<file path="config.mk">
export PLATFORM = asap7
export DESIGN_NAME = pipeline_sequencer_flat
export DESIGN_NICKNAME = d
export VERILOG_FILES = /design/src/rtl/pipeline_sequencer_if.sv /design/src/rtl/pipeline_sequencer.sv /design/src/flat_wrapper.sv
export SDC_FILE = /design/constraint.sdc
export NUM_CORES = 1
export LEC_CHECK = 0
export ABC_CLOCK_PERIOD_IN_PS = 725
export BUFFER_PORTS_ARGS = -buffer_cell BUFx2_ASAP7_75t_R
export CORE_UTILIZATION = 35
export CORNER = TC
export DETAILED_ROUTE_END_ITERATION = 6
export PLACE_DENSITY = 0.62
export SLEW_MARGIN = 10
export SYNTH_ARGS = -nofsm -noshare
export SYNTH_HDL_FRONTEND = slang
export SYNTH_SLANG_ARGS = --single-unit
</file>
<file path="constraint.sdc">
# times in ps, capacitances in fF
create_clock -name clk -period 725 [get_ports clk]
set_clock_uncertainty 10 [all_clocks]
set_input_delay 0 -clock clk [delete_from_list [all_inputs] [get_ports clk]]
set_output_delay 0 -clock clk [all_outputs]
set_load 10 [all_outputs]
</file>
<file path="src/rtl/pipeline_sequencer_if.sv">
// Pipeline sequencer bus: decode/execute/memory hazard inputs and the
// bypass, stall, flush and mul/div control outputs of the sequencer.
interface pipeline_sequencer_if;
    logic [4:0]  decRs1;
    logic [4:0]  decRs2;
    logic        decRs1Used;
    logic        decRs2Used;
    logic        decValid;
    logic        decIsMulDiv;
    logic [4:0]  exRd;
    logic        exWrEn;
    logic        exIsLoad;
    logic [4:0]  memRd;
    logic        memWrEn;
    logic        exBrMiss;
    logic        mdDone;
    logic [1:0]  op1BypassCtrl;
    logic [1:0]  op2BypassCtrl;
    logic        stallFetch;
    logic        stallDecode;
    logic        flushExecute;
    logic        flushDecode;
    logic        isBranchPredictMiss;
    logic        mdStart;
    logic        mdAbort;
    logic        mdTimeout;
    logic [15:0] stallCount;

    // Pipeline side: drives stage information, consumes control.
    modport master (
        output decRs1, decRs2, decRs1Used, decRs2Used, decValid, decIsMulDiv,
        output exRd, exWrEn, exIsLoad, memRd, memWrEn, exBrMiss, mdDone,
        input  op1BypassCtrl, op2BypassCtrl, stallFetch, stallDecode,
        input  flushExecute, flushDecode, isBranchPredictMiss,
        input  mdStart, mdAbort, mdTimeout, stallCount
    );

    // Sequencer side.
    modport slave (
        input  decRs1, decRs2, decRs1Used, decRs2Used, decValid, decIsMulDiv,
        input  exRd, exWrEn, exIsLoad, memRd, memWrEn, exBrMiss, mdDone,
        output op1BypassCtrl, op2BypassCtrl, stallFetch, stallDecode,
        output flushExecute, flushDecode, isBranchPredictMiss,
        output mdStart, mdAbort, mdTimeout, stallCount
    );
endinterface

</file>
<file path="src/rtl/pipeline_sequencer.sv">
// Pipeline sequencer: operand bypass selection, load-use stall, branch
// mispredict flush and a RUN/MD_WAIT FSM that holds the pipe while a
// multi-cycle mul/div unit works, aborting it on mispredict or timeout.
module pipeline_sequencer (
    input  logic                  clk,
    input  logic                  rst,
    pipeline_sequencer_if.slave   seqIf
);
    typedef enum logic [0:0] {RUN, MD_WAIT} stateT;

    stateT       state;
    stateT       stateNext;
    logic [5:0]  waitCnt;
    logic        loadUseHazard;
    logic        timeoutHit;
    logic        stallFetch;
    logic        stallDecode;
    logic        flushExecute;
    logic        flushDecode;
    logic        mdStart;
    logic        mdAbort;
    logic        mdTimeout;
    logic [15:0] stallCount;
    logic [1:0]  op1Sel;
    logic [1:0]  op2Sel;

    // EX/MEM result wins over MEM/WB; register 0 is never forwarded.
    function automatic logic [1:0] bypassSel(
        input logic [4:0] rs,
        input logic       used,
        input logic [4:0] exRd,
        input logic       exWrEn,
        input logic [4:0] memRd,
        input logic       memWrEn
    );
        if (used && exWrEn && exRd != 5'd0 && exRd == rs)
            return 2'd1;
        else if (used && memWrEn && memRd != 5'd0 && memRd == rs)
            return 2'd2;
        else
            return 2'd0;
    endfunction

    // Saturating increment so the stall counter pins at all-ones.
    function automatic logic [15:0] satInc(input logic [15:0] v);
        return (v == 16'hFFFF) ? v : v + 16'd1;
    endfunction

    // Forwarding selects are pure decode of the current stage registers.
    always_comb begin
        op1Sel = bypassSel(seqIf.decRs1, seqIf.decRs1Used, seqIf.exRd,
                           seqIf.exWrEn, seqIf.memRd, seqIf.memWrEn);
        op2Sel = bypassSel(seqIf.decRs2, seqIf.decRs2Used, seqIf.exRd,
                           seqIf.exWrEn, seqIf.memRd, seqIf.memWrEn);
    end

    // Load in EX whose result a used decode source needs next cycle.
    always_comb begin
        loadUseHazard = seqIf.exIsLoad && seqIf.exWrEn && seqIf.exRd != 5'd0 &&
                        ((seqIf.decRs1Used && seqIf.exRd == seqIf.decRs1) ||
                         (seqIf.decRs2Used && seqIf.exRd == seqIf.decRs2));
    end

    // Next state and control outputs; mispredict overrides everything,
    // and all control is held quiet while reset is asserted.
    always_comb begin
        stateNext    = state;
        stallFetch   = 1'b0;
        stallDecode  = 1'b0;
        flushExecute = 1'b0;
        flushDecode  = 1'b0;
        mdStart      = 1'b0;
        mdAbort      = 1'b0;
        timeoutHit   = 1'b0;
        if (!rst) begin
            stateNext = RUN;
        end else if (seqIf.exBrMiss) begin
            flushDecode  = 1'b1;
            flushExecute = 1'b1;
            mdAbort      = (state == MD_WAIT);
            stateNext    = RUN;
        end else begin
            unique case (state)
                RUN: begin
                    if (loadUseHazard) begin
                        stallFetch   = 1'b1;
                        stallDecode  = 1'b1;
                        flushExecute = 1'b1;
                    end else if (seqIf.decValid && seqIf.decIsMulDiv) begin
                        mdStart   = 1'b1;
                        stateNext = MD_WAIT;
                    end
                end
                MD_WAIT: begin
                    if (seqIf.mdDone) begin
                        stateNext = RUN;
                    end else begin
                        stallFetch   = 1'b1;
                        stallDecode  = 1'b1;
                        flushExecute = 1'b1;
                        if (waitCnt == 6'd63) begin
                            mdAbort    = 1'b1;
                            timeoutHit = 1'b1;
                            stateNext  = RUN;
                        end
                    end
                end
                default: stateNext = RUN;
            endcase
        end
    end

    // State register.
    always_ff @(posedge clk or negedge rst) begin
        if (!rst) state <= RUN;
        else      state <= stateNext;
    end

    // Wait counter restarts on each mul/div issue and counts MD_WAIT cycles.
    always_ff @(posedge clk or negedge rst) begin
        if (!rst)                                   waitCnt <= 6'd0;
        else if (state == RUN && stateNext == MD_WAIT) waitCnt <= 6'd0;
        else if (state == MD_WAIT)                  waitCnt <= waitCnt + 6'd1;
    end

    // Sticky timeout flag, cleared only by reset.
    always_ff @(posedge clk or negedge rst) begin
        if (!rst)            mdTimeout <= 1'b0;
        else if (timeoutHit) mdTimeout <= 1'b1;
    end

    // Count decode-stalled cycles, pinned at the maximum.
    always_ff @(posedge clk or negedge rst) begin
        if (!rst)             stallCount <= 16'd0;
        else if (stallDecode) stallCount <= satInc(stallCount);
    end

    assign seqIf.op1BypassCtrl       = op1Sel;
    assign seqIf.op2BypassCtrl       = op2Sel;
    assign seqIf.stallFetch          = stallFetch;
    assign seqIf.stallDecode         = stallDecode;
    assign seqIf.flushExecute        = flushExecute;
    assign seqIf.flushDecode         = flushDecode;
    assign seqIf.isBranchPredictMiss = seqIf.exBrMiss;
    assign seqIf.mdStart             = mdStart;
    assign seqIf.mdAbort             = mdAbort;
    assign seqIf.mdTimeout           = mdTimeout;
    assign seqIf.stallCount          = stallCount;
endmodule

</file>
<file path="src/flat_wrapper.sv">
// flat-port wrapper written by rule: the top's interface ports become plain ports
module pipeline_sequencer_flat 
  (clk, rst, seqIf_decRs1, seqIf_decRs2, seqIf_decRs1Used, seqIf_decRs2Used, seqIf_decValid, seqIf_decIsMulDiv, seqIf_exRd, seqIf_exWrEn, seqIf_exIsLoad, seqIf_memRd, seqIf_memWrEn, seqIf_exBrMiss, seqIf_mdDone, seqIf_op1BypassCtrl, seqIf_op2BypassCtrl, seqIf_stallFetch, seqIf_stallDecode, seqIf_flushExecute, seqIf_flushDecode, seqIf_isBranchPredictMiss, seqIf_mdStart, seqIf_mdAbort, seqIf_mdTimeout, seqIf_stallCount);
  pipeline_sequencer_if seqIf_i ();
  input  logic clk;
  input  logic rst;
  input wire logic [$bits(seqIf_i.decRs1)-1:0] seqIf_decRs1;
  input wire logic [$bits(seqIf_i.decRs2)-1:0] seqIf_decRs2;
  input wire logic [$bits(seqIf_i.decRs1Used)-1:0] seqIf_decRs1Used;
  input wire logic [$bits(seqIf_i.decRs2Used)-1:0] seqIf_decRs2Used;
  input wire logic [$bits(seqIf_i.decValid)-1:0] seqIf_decValid;
  input wire logic [$bits(seqIf_i.decIsMulDiv)-1:0] seqIf_decIsMulDiv;
  input wire logic [$bits(seqIf_i.exRd)-1:0] seqIf_exRd;
  input wire logic [$bits(seqIf_i.exWrEn)-1:0] seqIf_exWrEn;
  input wire logic [$bits(seqIf_i.exIsLoad)-1:0] seqIf_exIsLoad;
  input wire logic [$bits(seqIf_i.memRd)-1:0] seqIf_memRd;
  input wire logic [$bits(seqIf_i.memWrEn)-1:0] seqIf_memWrEn;
  input wire logic [$bits(seqIf_i.exBrMiss)-1:0] seqIf_exBrMiss;
  input wire logic [$bits(seqIf_i.mdDone)-1:0] seqIf_mdDone;
  output wire logic [$bits(seqIf_i.op1BypassCtrl)-1:0] seqIf_op1BypassCtrl;
  output wire logic [$bits(seqIf_i.op2BypassCtrl)-1:0] seqIf_op2BypassCtrl;
  output wire logic [$bits(seqIf_i.stallFetch)-1:0] seqIf_stallFetch;
  output wire logic [$bits(seqIf_i.stallDecode)-1:0] seqIf_stallDecode;
  output wire logic [$bits(seqIf_i.flushExecute)-1:0] seqIf_flushExecute;
  output wire logic [$bits(seqIf_i.flushDecode)-1:0] seqIf_flushDecode;
  output wire logic [$bits(seqIf_i.isBranchPredictMiss)-1:0] seqIf_isBranchPredictMiss;
  output wire logic [$bits(seqIf_i.mdStart)-1:0] seqIf_mdStart;
  output wire logic [$bits(seqIf_i.mdAbort)-1:0] seqIf_mdAbort;
  output wire logic [$bits(seqIf_i.mdTimeout)-1:0] seqIf_mdTimeout;
  output wire logic [$bits(seqIf_i.stallCount)-1:0] seqIf_stallCount;
  assign seqIf_i.decRs1 = seqIf_decRs1;
  assign seqIf_i.decRs2 = seqIf_decRs2;
  assign seqIf_i.decRs1Used = seqIf_decRs1Used;
  assign seqIf_i.decRs2Used = seqIf_decRs2Used;
  assign seqIf_i.decValid = seqIf_decValid;
  assign seqIf_i.decIsMulDiv = seqIf_decIsMulDiv;
  assign seqIf_i.exRd = seqIf_exRd;
  assign seqIf_i.exWrEn = seqIf_exWrEn;
  assign seqIf_i.exIsLoad = seqIf_exIsLoad;
  assign seqIf_i.memRd = seqIf_memRd;
  assign seqIf_i.memWrEn = seqIf_memWrEn;
  assign seqIf_i.exBrMiss = seqIf_exBrMiss;
  assign seqIf_i.mdDone = seqIf_mdDone;
  assign seqIf_op1BypassCtrl = seqIf_i.op1BypassCtrl;
  assign seqIf_op2BypassCtrl = seqIf_i.op2BypassCtrl;
  assign seqIf_stallFetch = seqIf_i.stallFetch;
  assign seqIf_stallDecode = seqIf_i.stallDecode;
  assign seqIf_flushExecute = seqIf_i.flushExecute;
  assign seqIf_flushDecode = seqIf_i.flushDecode;
  assign seqIf_isBranchPredictMiss = seqIf_i.isBranchPredictMiss;
  assign seqIf_mdStart = seqIf_i.mdStart;
  assign seqIf_mdAbort = seqIf_i.mdAbort;
  assign seqIf_mdTimeout = seqIf_i.mdTimeout;
  assign seqIf_stallCount = seqIf_i.stallCount;
  pipeline_sequencer u_core (.clk(clk), .rst(rst), .seqIf(seqIf_i));
endmodule
</file>
<file path="asap7_excerpts/config.mk">
# Excerpt of asap7/config.mk
# A value set with ?= is a default, which the design's own settings replace.
export DONT_USE_CELLS          = *x1p*_ASAP7* *xp*_ASAP7*
export DONT_USE_CELLS          += SDF* ICG*
export IO_PLACER_H             ?= M4
export IO_PLACER_V             ?= M5
export MIN_ROUTING_LAYER       ?= M2
export MIN_CLK_ROUTING_LAYER   ?= M4
export MAX_ROUTING_LAYER       ?= M7
</file>
<file path="asap7_excerpts/tech.lef">
# Excerpt of asap7/lef/asap7_tech_1x_201209.lef
LAYER M1
  TYPE ROUTING ;
  DIRECTION VERTICAL ;
  PITCH 0.036 ;
  WIDTH 0.018 ;
END M1
LAYER M2
  TYPE ROUTING ;
  DIRECTION HORIZONTAL ;
  WIDTH 0.018 ;
  PITCH 0.045 0.036 ;
END M2
LAYER M3
  TYPE ROUTING ;
  DIRECTION VERTICAL ;
  PITCH 0.036 ;
  WIDTH 0.018 ;
END M3
LAYER M4
  TYPE ROUTING ;
  DIRECTION HORIZONTAL ;
  PITCH 0.048 ;
  WIDTH 0.024 ;
END M4
LAYER M5
  TYPE ROUTING ;
  DIRECTION VERTICAL ;
  PITCH 0.048 ;
  WIDTH 0.024 ;
END M5
LAYER M6
  TYPE ROUTING ;
  DIRECTION HORIZONTAL ;
  PITCH 0.064 ;
  WIDTH 0.032 ;
END M6
LAYER M7
  TYPE ROUTING ;
  DIRECTION VERTICAL ;
  PITCH 0.064 ;
  WIDTH 0.032 ;
  TYPE ROUTING ;
  DIRECTION VERTICAL ;
END M7
# Excerpt of asap7/lef/asap7sc7p5t_28_R_1x_220121a.lef
SITE asap7sc7p5t
  CLASS CORE ;
  SIZE 0.054 BY 0.270 ;
END asap7sc7p5t
</file>
<file path="asap7_excerpts/setRC.tcl">
# Excerpt of asap7/setRC.tcl
# kohm/um and fF/um, for estimates until the routed wires are extracted.
set_layer_rc -layer M2 -resistance 4.62311E-02 -capacitance 1.84542E-01
set_layer_rc -layer M3 -resistance 3.63251E-02 -capacitance 1.53955E-01
set_layer_rc -layer M4 -resistance 2.03083E-02 -capacitance 1.89434E-01
set_layer_rc -layer M5 -resistance 1.93005E-02 -capacitance 1.71593E-01
set_layer_rc -layer M6 -resistance 1.18619E-02 -capacitance 1.76146E-01
set_layer_rc -layer M7 -resistance 1.25311E-02 -capacitance 1.47030E-01
set_wire_rc -signal -resistance 3.23151E-02 -capacitance 1.73323E-01
set_wire_rc -clock -resistance 5.13971E-02 -capacitance 1.44549E-01
</file>
<file path="asap7_excerpts/cells.lib">
/* Excerpt of the cell library that the flow read, with its values unchanged. Cells: for some kinds
   of gate, the type with the most instances after synthesis of run 1. It also covers part of the
   worst setup path after layout of run 1. Some of that path's arcs have their delay table, with
   only the index points near the path's slews and loads. Where several tables fit an arc's edges,
   the slowest sets its delay; tables that set no delay on this path are left out. Units and nominal
   conditions, the same in each file, are given once. Other cells, attributes and tables are
   omitted. */
/* asap7/lib/NLDM/asap7sc7p5t_AO_RVT_TT_nldm_211120.lib.gz */
library (asap7sc7p5t_AO_RVT_TT_nldm_211120) {
  delay_model : table_lookup;
  capacitive_load_unit (1,ff);
  leakage_power_unit : "1pW";
  time_unit : "1ps";
  voltage_unit : "1V";
  input_threshold_pct_fall : 50;
  input_threshold_pct_rise : 50;
  nom_temperature : 25;
  nom_voltage : 0.7;
  output_threshold_pct_fall : 50;
  output_threshold_pct_rise : 50;
  slew_lower_threshold_pct_fall : 10;
  slew_lower_threshold_pct_rise : 10;
  slew_upper_threshold_pct_fall : 90;
  slew_upper_threshold_pct_rise : 90;
  operating_conditions (PVT_0P7V_25C) {
    process : 1;
    temperature : 25;
    voltage : 0.7;
  }
  lu_table_template (delay_template_7x7_x1) {
    variable_1 : input_net_transition;
    variable_2 : total_output_net_capacitance;
  }
  cell (AO21x2_ASAP7_75t_R) {
    area : 0.10206;
    pin (Y) {
      direction : output;
      function : "(A1 * A2) + (B)";
      max_capacitance : 92.16;
      timing () {
        related_pin : "B";
        timing_sense : positive_unate;
        timing_type : combinational;
        when : "(!A1 * A2)";
        cell_fall (delay_template_7x7_x1) {
          index_1 ("5, 10, 20");
          index_2 ("2.88, 5.76, 11.52, 23.04");
          values ( \
            "28.8538, 34.6081, 44.69, 63.7281", \
            "30.1124, 35.8648, 45.9498, 64.9904", \
            "32.6963, 38.4512, 48.5355, 67.5817" \
          );
        }
      }
    }
    pin (A1) {
      direction : input;
      capacitance : 0.556339;
    }
    pin (A2) {
      direction : input;
      capacitance : 0.5718;
    }
    pin (B) {
      direction : input;
      capacitance : 0.572446;
    }
  }
}
/* asap7/lib/NLDM/asap7sc7p5t_INVBUF_RVT_TT_nldm_220122.lib.gz */
library (asap7sc7p5t_INVBUF_RVT_TT_nldm_211120) {
  cell (INVx1_ASAP7_75t_R) {
    area : 0.04374;
    leakage_power () {
      value : 51.1588;
    }
    pin (Y) {
      direction : output;
      function : "!A";
      max_capacitance : 46.08;
    }
    pin (A) {
      direction : input;
      capacitance : 0.619928;
    }
  }
}
/* asap7/lib/NLDM/asap7sc7p5t_OA_RVT_TT_nldm_211120.lib.gz */
library (asap7sc7p5t_OA_RVT_TT_nldm_211120) {
  lu_table_template (delay_template_7x7_x1) {
    variable_1 : input_net_transition;
    variable_2 : total_output_net_capacitance;
  }
  cell (OA21x2_ASAP7_75t_R) {
    area : 0.10206;
    pin (Y) {
      direction : output;
      function : "(A1 * B) + (A2 * B)";
      max_capacitance : 92.16;
      timing () {
        related_pin : "A1";
        timing_sense : positive_unate;
        timing_type : combinational;
        cell_fall (delay_template_7x7_x1) {
          index_1 ("20, 40");
          index_2 ("1.44, 2.88, 5.76");
          values ( \
            "27.6404, 31.1131, 36.8611", \
            "32.2388, 35.7356, 41.5246" \
          );
        }
      }
    }
    pin (A1) {
      direction : input;
      capacitance : 0.554684;
    }
    pin (A2) {
      direction : input;
      capacitance : 0.584891;
    }
    pin (B) {
      direction : input;
      capacitance : 0.572654;
    }
  }
}
/* asap7/lib/NLDM/asap7sc7p5t_SEQ_RVT_TT_nldm_220123.lib */
library (asap7sc7p5t_SEQ_RVT_TT_nldm_220123) {
  cell (DFFASRHQNx1_ASAP7_75t_R) {
    area : 0.37908;
    leakage_power () {
      value : 288.555;
    }
    pin (QN) {
      direction : output;
      function : "IQN";
      max_capacitance : 46.08;
    }
    pin (CLK) {
      direction : input;
      capacitance : 0.462899;
    }
    pin (D) {
      direction : input;
      capacitance : 0.561679;
    }
    pin (RESETN) {
      direction : input;
      capacitance : 0.73979;
    }
    pin (SETN) {
      direction : input;
      capacitance : 1.07945;
    }
    ff (IQN,IQNN) {
      clear : "!SETN";
      clocked_on : "CLK";
      next_state : "!D";
      preset : "!RESETN";
    }
  }
}
/* asap7/lib/NLDM/asap7sc7p5t_SIMPLE_RVT_TT_nldm_211120.lib.gz */
library (asap7sc7p5t_SIMPLE_RVT_TT_nldm_211120) {
  lu_table_template (delay_template_7x7_x1) {
    variable_1 : input_net_transition;
    variable_2 : total_output_net_capacitance;
  }
  cell (AND3x1_ASAP7_75t_R) {
    area : 0.08748;
    leakage_power () {
      value : 100.76;
    }
    pin (Y) {
      direction : output;
      function : "(A * B * C)";
      max_capacitance : 46.08;
    }
    pin (A) {
      direction : input;
      capacitance : 0.589755;
    }
    pin (B) {
      direction : input;
      capacitance : 0.553015;
    }
    pin (C) {
      direction : input;
      capacitance : 0.55229;
    }
  }
  cell (AND5x1_ASAP7_75t_R) {
    area : 0.11664;
    pin (Y) {
      direction : output;
      function : "(A * B * C * D * E)";
      max_capacitance : 368.64;
      timing () {
        related_pin : "E";
        timing_sense : positive_unate;
        timing_type : combinational;
        cell_fall (delay_template_7x7_x1) {
          index_1 ("20, 40, 80");
          index_2 ("5.76, 11.52");
          values ( \
            "45.1237, 64.0465", \
            "52.0948, 71.025", \
            "63.3427, 82.2868" \
          );
        }
      }
    }
    pin (A) {
      direction : input;
      capacitance : 0.515454;
    }
    pin (B) {
      direction : input;
      capacitance : 0.467662;
    }
    pin (C) {
      direction : input;
      capacitance : 0.466734;
    }
    pin (D) {
      direction : input;
      capacitance : 0.468173;
    }
    pin (E) {
      direction : input;
      capacitance : 0.505024;
    }
  }
  cell (OR5x1_ASAP7_75t_R) {
    area : 0.11664;
    pin (Y) {
      direction : output;
      function : "(A) + (B) + (C) + (D) + (E)";
      max_capacitance : 46.08;
      timing () {
        related_pin : "E";
        timing_sense : positive_unate;
        timing_type : combinational;
        cell_fall (delay_template_7x7_x1) {
          index_1 ("20, 40, 80");
          index_2 ("1.44, 2.88, 5.76");
          values ( \
            "52.9409, 60.2208, 72.0801", \
            "56.1852, 63.4548, 75.3126", \
            "61.1164, 68.4875, 80.4544" \
          );
        }
      }
    }
    pin (A) {
      direction : input;
      capacitance : 0.516661;
    }
    pin (B) {
      direction : input;
      capacitance : 0.469667;
    }
    pin (C) {
      direction : input;
      capacitance : 0.468006;
    }
    pin (D) {
      direction : input;
      capacitance : 0.468636;
    }
    pin (E) {
      direction : input;
      capacitance : 0.505944;
    }
  }
  cell (XNOR2x2_ASAP7_75t_R) {
    area : 0.16038;
    leakage_power () {
      value : 236.537;
    }
    pin (Y) {
      direction : output;
      function : "(A * B) + (!A * !B)";
      max_capacitance : 92.16;
    }
    pin (A) {
      direction : input;
      capacitance : 0.972655;
    }
    pin (B) {
      direction : input;
      capacitance : 0.940348;
    }
  }
}
</file>
=== Use of the excerpt's cells after synthesis of run 1 ===
{| class="wikitable"
|+ Cells by type
! cell type !! number !! area of all instances (um^2)
|-
| INVx1 || 28 || 1.225
|-
| DFFASRHQNx1 || 24 || 9.098
|-
| XNOR2x2 || 23 || 3.689
|-
| AND3x1 || 12 || 1.050
|-
| AND5x1 || 5 || 0.583
|-
| OR5x1 || 4 || 0.467
|-
| OA21x2 || 4 || 0.408
|-
| AO21x2 || 1 || 0.102
|-
| types not in the excerpt (20) || 66 || 7.100
|-
| total || 167 || 23.722
|}

=== Cell delays on the worst setup path of the routed design of run 1 ===
Loads are pin plus wire capacitance. Wire resistance can move a delay away from a plain table lookup.

* Path type: register -> register
* Clock arrival at the launching flip-flop: 47.0 ps

{| class="wikitable"
|+ Arcs
! cell type !! arc !! edges !! input wire delay (ps) !! slew at the input (ps) !! fanout !! output load (fF) !! arc delay (ps)
|-
| DFFASRHQNx1 || CLK -> QN || rise -> fall || 0.0 || 36.1 || 3 || 2.96 || 77.2
|-
| OR5x1 || E -> Y || fall -> fall || 0.3 || 39.0 || 3 || 2.11 || 59.3
|-
| OR4x1 || C -> Y || fall -> fall || 0.3 || 27.0 || 4 || 2.83 || 50.6
|-
| OA21x2 || A1 -> Y || fall -> fall || 0.4 || 29.6 || 1 || 0.63 || 27.9
|-
| AO21x2 || B -> Y || fall -> fall || 0.0 || 8.8 || 11 || 8.49 || 39.7
|-
| AND5x1 || E -> Y || fall -> fall || 1.4 || 37.0 || 2 || 1.95 || 38.5
|-
| XNOR2x2 || B -> Y || fall -> rise || 0.2 || 17.7 || 1 || 0.77 || 30.5
|}

* Data arrival time: 373.1 ps
* Data required time: 748.0 ps
* Setup slack: 374.8 ps

==> qor.txt, run 1 <==
==========================================================================================
Run status                                                                       completed
Cell count of the worst reg-to-reg path                                                  6
Routed via count divided by cell count                                                5.66
Post_cts resized                                                                         0
Initial drt markers                                                                      5
Critical path data required time                                                    748 ps
Share of synthesized cell area in full adder, half adder and majority cells             0%
Min Tclk post-route                                                                 350 ps
Clock slew at the register clock pins of the worst setup and hold paths              36 ps
Total wire length after detailed routing                                            468 um
Worst-case register-to-register setup slack                                         375 ps
Floorplan die height                                                               10.2 um
Unrepaired setup endpoints after global routing                                      false
Post-synth top flop                                                            DFFASRHQNx1
Core Footprint                                                                   66.0 um^2
Wire length of the first global-routing pass                                        777 um
Type of the tightest min-delay check                                              in2async
Total CTS buffers                                                                        3
Level count of the clock H-tree                                                          1
Final hold violation count                                                               0
GP Congestion                                                                        0.532
Port bufs                                                                               58
CTS tree                                                                             built
Ports placed on the boundary                                                            59
Total Negative Setup Slacks                                                           0 ps
Routed via count                                                                      1771
Cell area after synthesis                                                        23.7 um^2
Starting density of the core                                                         35.9%
Number of global-route vias before repair                                             1787
Count of unique library cells instantiated by Yosys                                     28
Layout filler cell count                                                               366
Total overflow reported by the global router                                             0
Highest ir drop seen on vdd                                                       0.677 mV
Synth warnings                                                                           1
Sequential Area                                                                  9.10 um^2
Final setup violation count                                                              0
Global routing usage on M3                                                           11.4%
Later-pin clock latency in the skew report                                           48 ps
Endpoint kind of the worst setup timing path                                      register
Max Cap Violations                                                                       0
Power density relative to cell area                                           3650 nW/um^2
Post-synthesis share of cell area spent on and, or, nand and nor gates               24.3%
Area occupied by multi-input gates                                               12.9 um^2
Yosys reg bits                                                                          24
GR Util All Layers                                                                   5.78%
Period utilization                                                                   48.3%
M4 GRT Util                                                                          3.04%
Area share of xor/xnor cells in the synthesized design                               22.1%
Category of the most critical setup path                                           reg2reg
Most Used Layer, Global Route                                                           M2
Pin count of the biggest net entering global routing                                    25
Final count of pins violating max slew                                                   0
Data arrival time of the critical path                                              373 ps
Worst flop-to-flop path startpoint                                            u_core.seqIf.stallCount[4]
Highest clock rate                                                                2.86 GHz
Synthesized-area fraction occupied by ao, oa, aoi and oai cells                      8.11%
Number of design rule violations left after detail routing                               0
Startpoint class of the critical path                                             register
Net count reported at finish                                                           286
Sequential cell area fraction in the yosys report                                    38.4%
Non-filler instance count after layout                                                 313
Die area                                                                          105 um^2
Reg-to-reg critical path endpoint                                             u_core.seqIf.stallCount[8]
Rows                                                                                    30
Reported leakage power                                                             23.5 nW
Cells after Synth                                                                      167
Tightest slew margin relative to the limit                                           66.8%
Main combinational cell family by area after synthesis                        simple AND/OR/NAND/NOR gates
Area growth from synthesis to layout                                                 30.7%
Share of flip-flops with an asynchronous set or reset                                 100%
Maximum number of buffers from clock root to sink                                        2
Root buffer cell                                                                     BUFx2
Post-DR wirelength/cell                                                            1.50 um
Share of final-layout standard cells stronger than drive strength 1                  43.9%
Number of routed nets with antenna violations                                            0
Number of antenna repair diodes                                                          0
Transition time at the pin with the least slew margin                               106 ps
Maximum fanout along the worst path                                                     11
Average cell area after synthesis                                               0.142 um^2
Placed wire-length estimate after detailed placement                                386 um
Die boundary width                                                                 10.2 um
1st-pass router iterations                                                               3
Dpl cells                                                                              303
Grt M2 use                                                                           11.7%
Clk sinks                                                                               24
==========================================================================================
## cell families (layout without fill, tap and decap cells)
family,Yosys count,after routing
and+or+nand+nor,59,59
buffers and inverters,33,96
xor gates and xnor gates,32,32
DFF,24,24
AOI/OAI and AO/OA,18,18
other,1,24
## how the worst max path moves through the flow
stage | to | slack (ps) | from
after floorplan | u_core.seqIf.stallCount[14] | 400 | u_core.seqIf.stallCount[4]
after global placement | u_core.seqIf.stallCount[8] | 385 | u_core.seqIf.stallCount[4]
after detailed placement | u_core.seqIf.stallCount[8] | 383 | u_core.seqIf.stallCount[4]
after CTS | u_core.seqIf.stallCount[8] | 375 | u_core.seqIf.stallCount[4]
after global routing | u_core.seqIf.stallCount[8] | 363 | u_core.seqIf.stallCount[4]
final | u_core.seqIf.stallCount[8] | 375 | u_core.seqIf.stallCount[4]
## layout make-up
| cell class | count | area share (%) |
|---|---|---|
| multi-input cells | 109 | 41.7 |
| flip-flops and latches | 24 | 29.4 |
| repair buffers | 65 | 15.3 |
| well taps | 60 | 5.64 |
| inverters | 28 | 3.95 |
| tie cells | 24 | 3.39 |
| clock buffers | 3 | 0.706 |
## power breakdown
group	internal [W]	total [W]	switching, W
registers	0.0000389	0.0000454	0.00000651
logic	0.0000206	0.0000529	0.0000322
clock network	0.00000435	0.0000150	0.0000107
## registers in the layout (all words and copies together) (netlist names)
register / count
u_core.waitCnt: 6
u_core.seqIf.mdTimeout: 1
u_core.state: 1
u_core.seqIf.stallCount: 16
## layout by cell type, fill, tap and decap left out
master       instances
BUFx2               68
INVx1               28
DFFASRHQNx1         24
TIEHIx1             24
XNOR2x2             23
AND3x1              12
AND2x2               9
XNOR2x1              7
AND4x1               5
NAND2x1              5
AND5x1               5
AOI21x1              5
OR3x1                5
OR5x1                4
NOR2x1               4
OR4x1                4
OA21x2               4
AO21x1               4
NAND3x1              2
OAI21x1              2
OR2x2                2
XOR2x2               2
AO22x1               1
AO32x1               1
OR4x2                1
AO21x2               1
AND4x2               1
## synthesized netlist by cell type, drive strengths merged, types with 2 or more instances
cell type	instances	area, um^2
AND2	9	0.787
AND3	12	1.05
AND4	6	0.627
AND5	5	0.583
AO21	5	0.452
AOI21	5	0.583
BUF	5	0.437
DFFASRHQN	24	9.10
INV	28	1.22
NAND2	5	0.437
NAND3	2	0.321
NOR2	4	0.350
OA21	4	0.408
OAI21	2	0.233
OR2	2	0.175
OR3	5	0.437
OR4	5	0.525
OR5	4	0.467
XNOR2	30	4.91
XOR2	2	0.321
## per-layer routing
layer  wire [um]  part of all wire, %
M4            58                   12
M6             0                    0
M2           163                   35
M7             0                    0
M3           220                   47
M5            25                  5.3
## metrics by stage
stage               util (%)  total power (W)  setup WS (ps)  hold WS, ps  instance area [um^2]
finish                  46.9         0.000113            375         8.90                  31.0
global route            46.9         0.000118            363         12.3                  31.0
CTS                     46.9         0.000114            375         11.2                  31.0
detailed placement      45.8        0.0000990            383         14.3                  30.3
global placement        45.8        0.0000986            385         13.4                  30.3
floorplan                  -        0.0000867            400        -31.2                  24.7
## worst max-delay path, cell delays in order, from the launching register on
cell and delay [ps]:
DFFASRHQNx1 77, OR5x1 59, OR4x1 51, OA21x2 28, AO21x2 40, AND5x1 38
XNOR2x2 30
## repair_timing
item | in CTS | in global routing
setup buffers | 0 | 0
hold buffers | 7 | 0
endpoints found under the hold margin | 26 | 0
setup endpoints to repair | 0 | 0
Power figures use the tool's default switching activity.
==> inputs of run 2 (changes only) <==
--- a/config.mk
+++ b/config.mk
@@ -5,12 +5,12 @@
 export SDC_FILE = /design/constraint.sdc
 export NUM_CORES = 1
 export LEC_CHECK = 0
-export ABC_CLOCK_PERIOD_IN_PS = 725
+export ABC_CLOCK_PERIOD_IN_PS = 280
 export BUFFER_PORTS_ARGS = -buffer_cell BUFx2_ASAP7_75t_R
 export CORE_UTILIZATION = 35
 export CORNER = TC
 export DETAILED_ROUTE_END_ITERATION = 6
-export PLACE_DENSITY = 0.62
+export PLACE_DENSITY = 0.64
 export SLEW_MARGIN = 10
 export SYNTH_ARGS = -nofsm -noshare
 export SYNTH_HDL_FRONTEND = slang
==> constraint.sdc (replaced) <==
# times in ps, capacitances in fF
create_clock -name clk -period 280 [get_ports clk]
set_clock_uncertainty 10 [all_clocks]
set_input_delay 0 -clock clk [delete_from_list [all_inputs] [get_ports clk]]
set_output_delay 0 -clock clk [all_outputs]
set_load 10 [all_outputs]
==> run 2 against run 1 <==
- the flow now finishes with violations (setup timing)
- critical path type unchanged
- largest power group unchanged
- hold slack worse by 5.1 ps
- largest cell class unchanged
- final cell count rose by 12%
- flip-flop and latch count stayed put
==> qor.txt, run 2 (synthesized netlist as in run 1, its figures left out) <==
========================================================================================
Failing checks                                                              setup timing
Final hold violation count                                                             0   unchanged
Power Internal                                                                0.000202 W   +220%
Number of flip-flops under the largest register name                                  16   unchanged
Highest clock rate                                                              3.13 GHz   +9.4%
Port bufs                                                                             58   unchanged
Routed via count divided by cell count                                              5.38   -5.0%
Cell breakdown of the critical path                                         OR5x1, OR4x1, OA21x2, AO21x2, BUFx3, AND4x2, XNOR2x1
Starting density of the core                                                       35.9%   unchanged
Ports placed on the boundary                                                          59   unchanged
Worst-case register-to-register setup slack                                       -40 ps   -415 ps
Net count reported at finish                                                         322   +13%
Floorplan die height                                                             10.2 um   unchanged
Origin of the worst min-delay path                                          seqIf_mdDone
Total CTS buffers                                                                      3   unchanged
CTS tree                                                                           built
Min Tclk post-route                                                               320 ps   -30.2 ps
Layout filler cell count                                                             361   -1.4%
Finished Cell Area                                                             35.2 um^2   +13%
Clock network fraction of design power                                             15.6%   +2.3 points
Number of routed nets with antenna violations                                          0   unchanged
Level count of the clock H-tree                                                        1   unchanged
Type of the tightest min-delay check                                              in2reg
Data arrival time of the critical path                                            347 ps   -26 ps
Max Cap Violations                                                                     0   unchanged
Tightest slew margin relative to the limit                                         79.5%   +13 points
Fraction of power consumed by sequential logic                                     32.6%   -7.5 points
Critical Path Start                                                         u_core.seqIf.stallCount[1]
Worst stage delay on the critical path                                             68 ps   -9 ps
Total wire length after detailed routing                                          516 um   +10%
Switching Fraction                                                                 40.9%   -2.7 points
Maximum fanout along the worst path                                                    4   -7
Final setup violation count                                                           13   +13
Core Footprint                                                                 66.0 um^2   unchanged
Die boundary width                                                               10.2 um   unchanged
Area growth from synthesis to layout                                               48.2%
Startpoint class of the critical path                                           register
Most used cells in the layout excluding fill and tap cells                  BUFx2 (64), BUFx3 (35), INVx1 (25), DFFASRHQNx1 (24), TIEHIx1 (24)
Critical path data required time                                                  307 ps   -441 ps
Endpoint kind of the worst setup timing path                                    register
Root buffer cell                                                                   BUFx2
Transition time at the pin with the least slew margin                            65.4 ps   -40.7 ps
Biggest register                                                            u_core.seqIf.stallCount
Final setup slack of the worst path                                             -39.9 ps   -415 ps
Category of cells accounting for the largest share of critical-path delay   simple AND/OR/NAND/NOR gates
GP Congestion                                                                      0.550   +3.4%
Number of global-route vias before repair                                           1939   +8.5%
Initial drt markers                                                                   15   +10
Routed via count                                                                    1882   +6.3%
Dpl cells                                                                            326   +7.6%
Non-filler instance count after layout                                               350   +12%
Die area                                                                        105 um^2   unchanged
Proportion of power drawn by combinational gates                                   51.8%   +5.1 points
Rows                                                                                  30   unchanged
Total overflow reported by the global router                                           0   unchanged
Worst flop-to-flop path startpoint                                          u_core.seqIf.stallCount[1]
Power density relative to cell area                                         9710 nW/um^2   +170%
Share of final-layout standard cells stronger than drive strength 1                53.8%   +9.9 points
Clk sinks                                                                             24   unchanged
Placed wire-length estimate after detailed placement                              418 um   +8.4%
Net Sw Power                                                                  0.000140 W   +180%
Sum of buffers and inverters on the critical path                                      1   +1
Highest ir drop seen on vdd                                                      2.11 mV   +210%
Placed standard-cell area                                                      32.4 um^2   +7.2%
Maximum number of buffers from clock root to sink                                      2   unchanged
Top flop regs                                                               u_core.seqIf.stallCount: 16 flops, u_core.waitCnt: 6 flops
Most common cell after layout, fill and taps aside                                 BUFx2
Wire length of the first global-routing pass                                      829 um   +6.7%
1st-pass router iterations                                                             2   -1
GR Util All Layers                                                                 6.33%   +0.55 points
Number of design rule violations left after detail routing                             0   unchanged
Reported leakage power                                                           31.7 nW   +35%
Pin count of the biggest net entering global routing                                  23   -8.0%
Period utilization                                                                  114%   +66 points
Category of the most critical setup path                                         reg2reg
Clock slew at the register clock pins of the worst setup and hold paths            40 ps   +4 ps
Run status                                                                  finished, violations left
Slowest CP cell                                                              DFFASRHQNx1
Post-DR wirelength/cell                                                          1.47 um   -1.4%
Later-pin clock latency in the skew report                                         49 ps   +2 ps
Final count of pins violating max slew                                                 0   unchanged
Number of antenna repair diodes                                                        0   unchanged
Unrepaired setup endpoints after global routing                                     true
========================================================================================
-- run 2: changes by cell type in the layout (fill, tap and decap cells not counted), sizes merged --
cell	change
BUF	+37
-- run 2: power groups by stage --
stage / Clock, W / Combinational (W) / Sequential (W)
after global routing: 0.0000576 / 0.000183 / 0.000112
after CTS: 0.0000543 / 0.000167 / 0.000112
final: 0.0000531 / 0.000177 / 0.000111
after floorplan: 0 / 0.000107 / 0.000118
after global placement: 0 / 0.000155 / 0.000115
after detailed placement: 0 / 0.000155 / 0.000116
-- run 2: final cells by class --
class / instances / area, um^2 / area share (%)
inverters: 28 / 1.27 / 3.61
repair buffers: 101 / 8.24 / 23.4
well taps: 60 / 1.75 / 4.98
clock buffers: 4 / 0.394 / 1.12
tie cells: 24 / 1.05 / 2.99
multi-input cells: 109 / 13.4 / 38.0
flip-flops and latches: 24 / 9.10 / 25.9
-- run 2: path summary, 6_finish.rpt --
path / cells past startpoint / to
max in group asynchronous: 7 / u_core.seqIf.mdTimeout
min in group asynchronous: 6 / u_core.waitCnt[0]
worst min-delay path: 6 / u_core.state
worst max register to register: 7 / u_core.seqIf.stallCount[14]
worst max-delay path: 7 / u_core.seqIf.stallCount[14]
worst min register to register: 2 / u_core.seqIf.mdTimeout
-- run 2: worst register-to-register path, stage by stage, from the launching register on --
cell	delay, ps
DFFASRHQNx1	68
OR5x1	58
OR4x1	50
OA21x2	28
AO21x2	32
BUFx3	26
AND4x2	23
XNOR2x1	12
-- run 2: through the flow --
| step | TNS, ps | util, % | worst slack, ps | power (W) | hold slack [ps] |
|---|---|---|---|---|---|
| finish | -452 | 53.2 | -39.9 | 0.000342 | 3.77 |
| global placement | -356 | 49.1 | -34.9 | 0.000270 | -10.7 |
| floorplan | -411 | - | -43.0 | 0.000225 | -31.2 |
| CTS | -464 | 52.2 | -41.1 | 0.000333 | 1.05 |
| detailed placement | -398 | 49.1 | -38.5 | 0.000270 | -10.7 |
| global route | -558 | 53.2 | -47.4 | 0.000353 | 4.41 |
-- run 2: repair_timing --
action | in CTS | in global routing
setup buffers | 5 | 8
pin swaps | 7 | 6
hold endpoints to repair | 25 | 0
endpoints found under the setup margin | 17 | 17
resized for setup | 15 | 1
hold buffers | 7 | 0
-- run 2: metal layers --
| layer | routed length (um) | global-route usage [%] | up-vias | share of wire [%] |
|---|---|---|---|---|
| M4 | 59 | 3.53 | 28 | 11 |
| M2 | 179 | 11.7 | 989 | 35 |
| M7 | 0 | 0 | - | 0 |
| M1 | - | - | 767 | - |
| M5 | 28 | 2.46 | 0 | 5.4 |
| M3 | 249 | 13.2 | 98 | 48 |
| M6 | 0 | 0 | 0 | 0 |
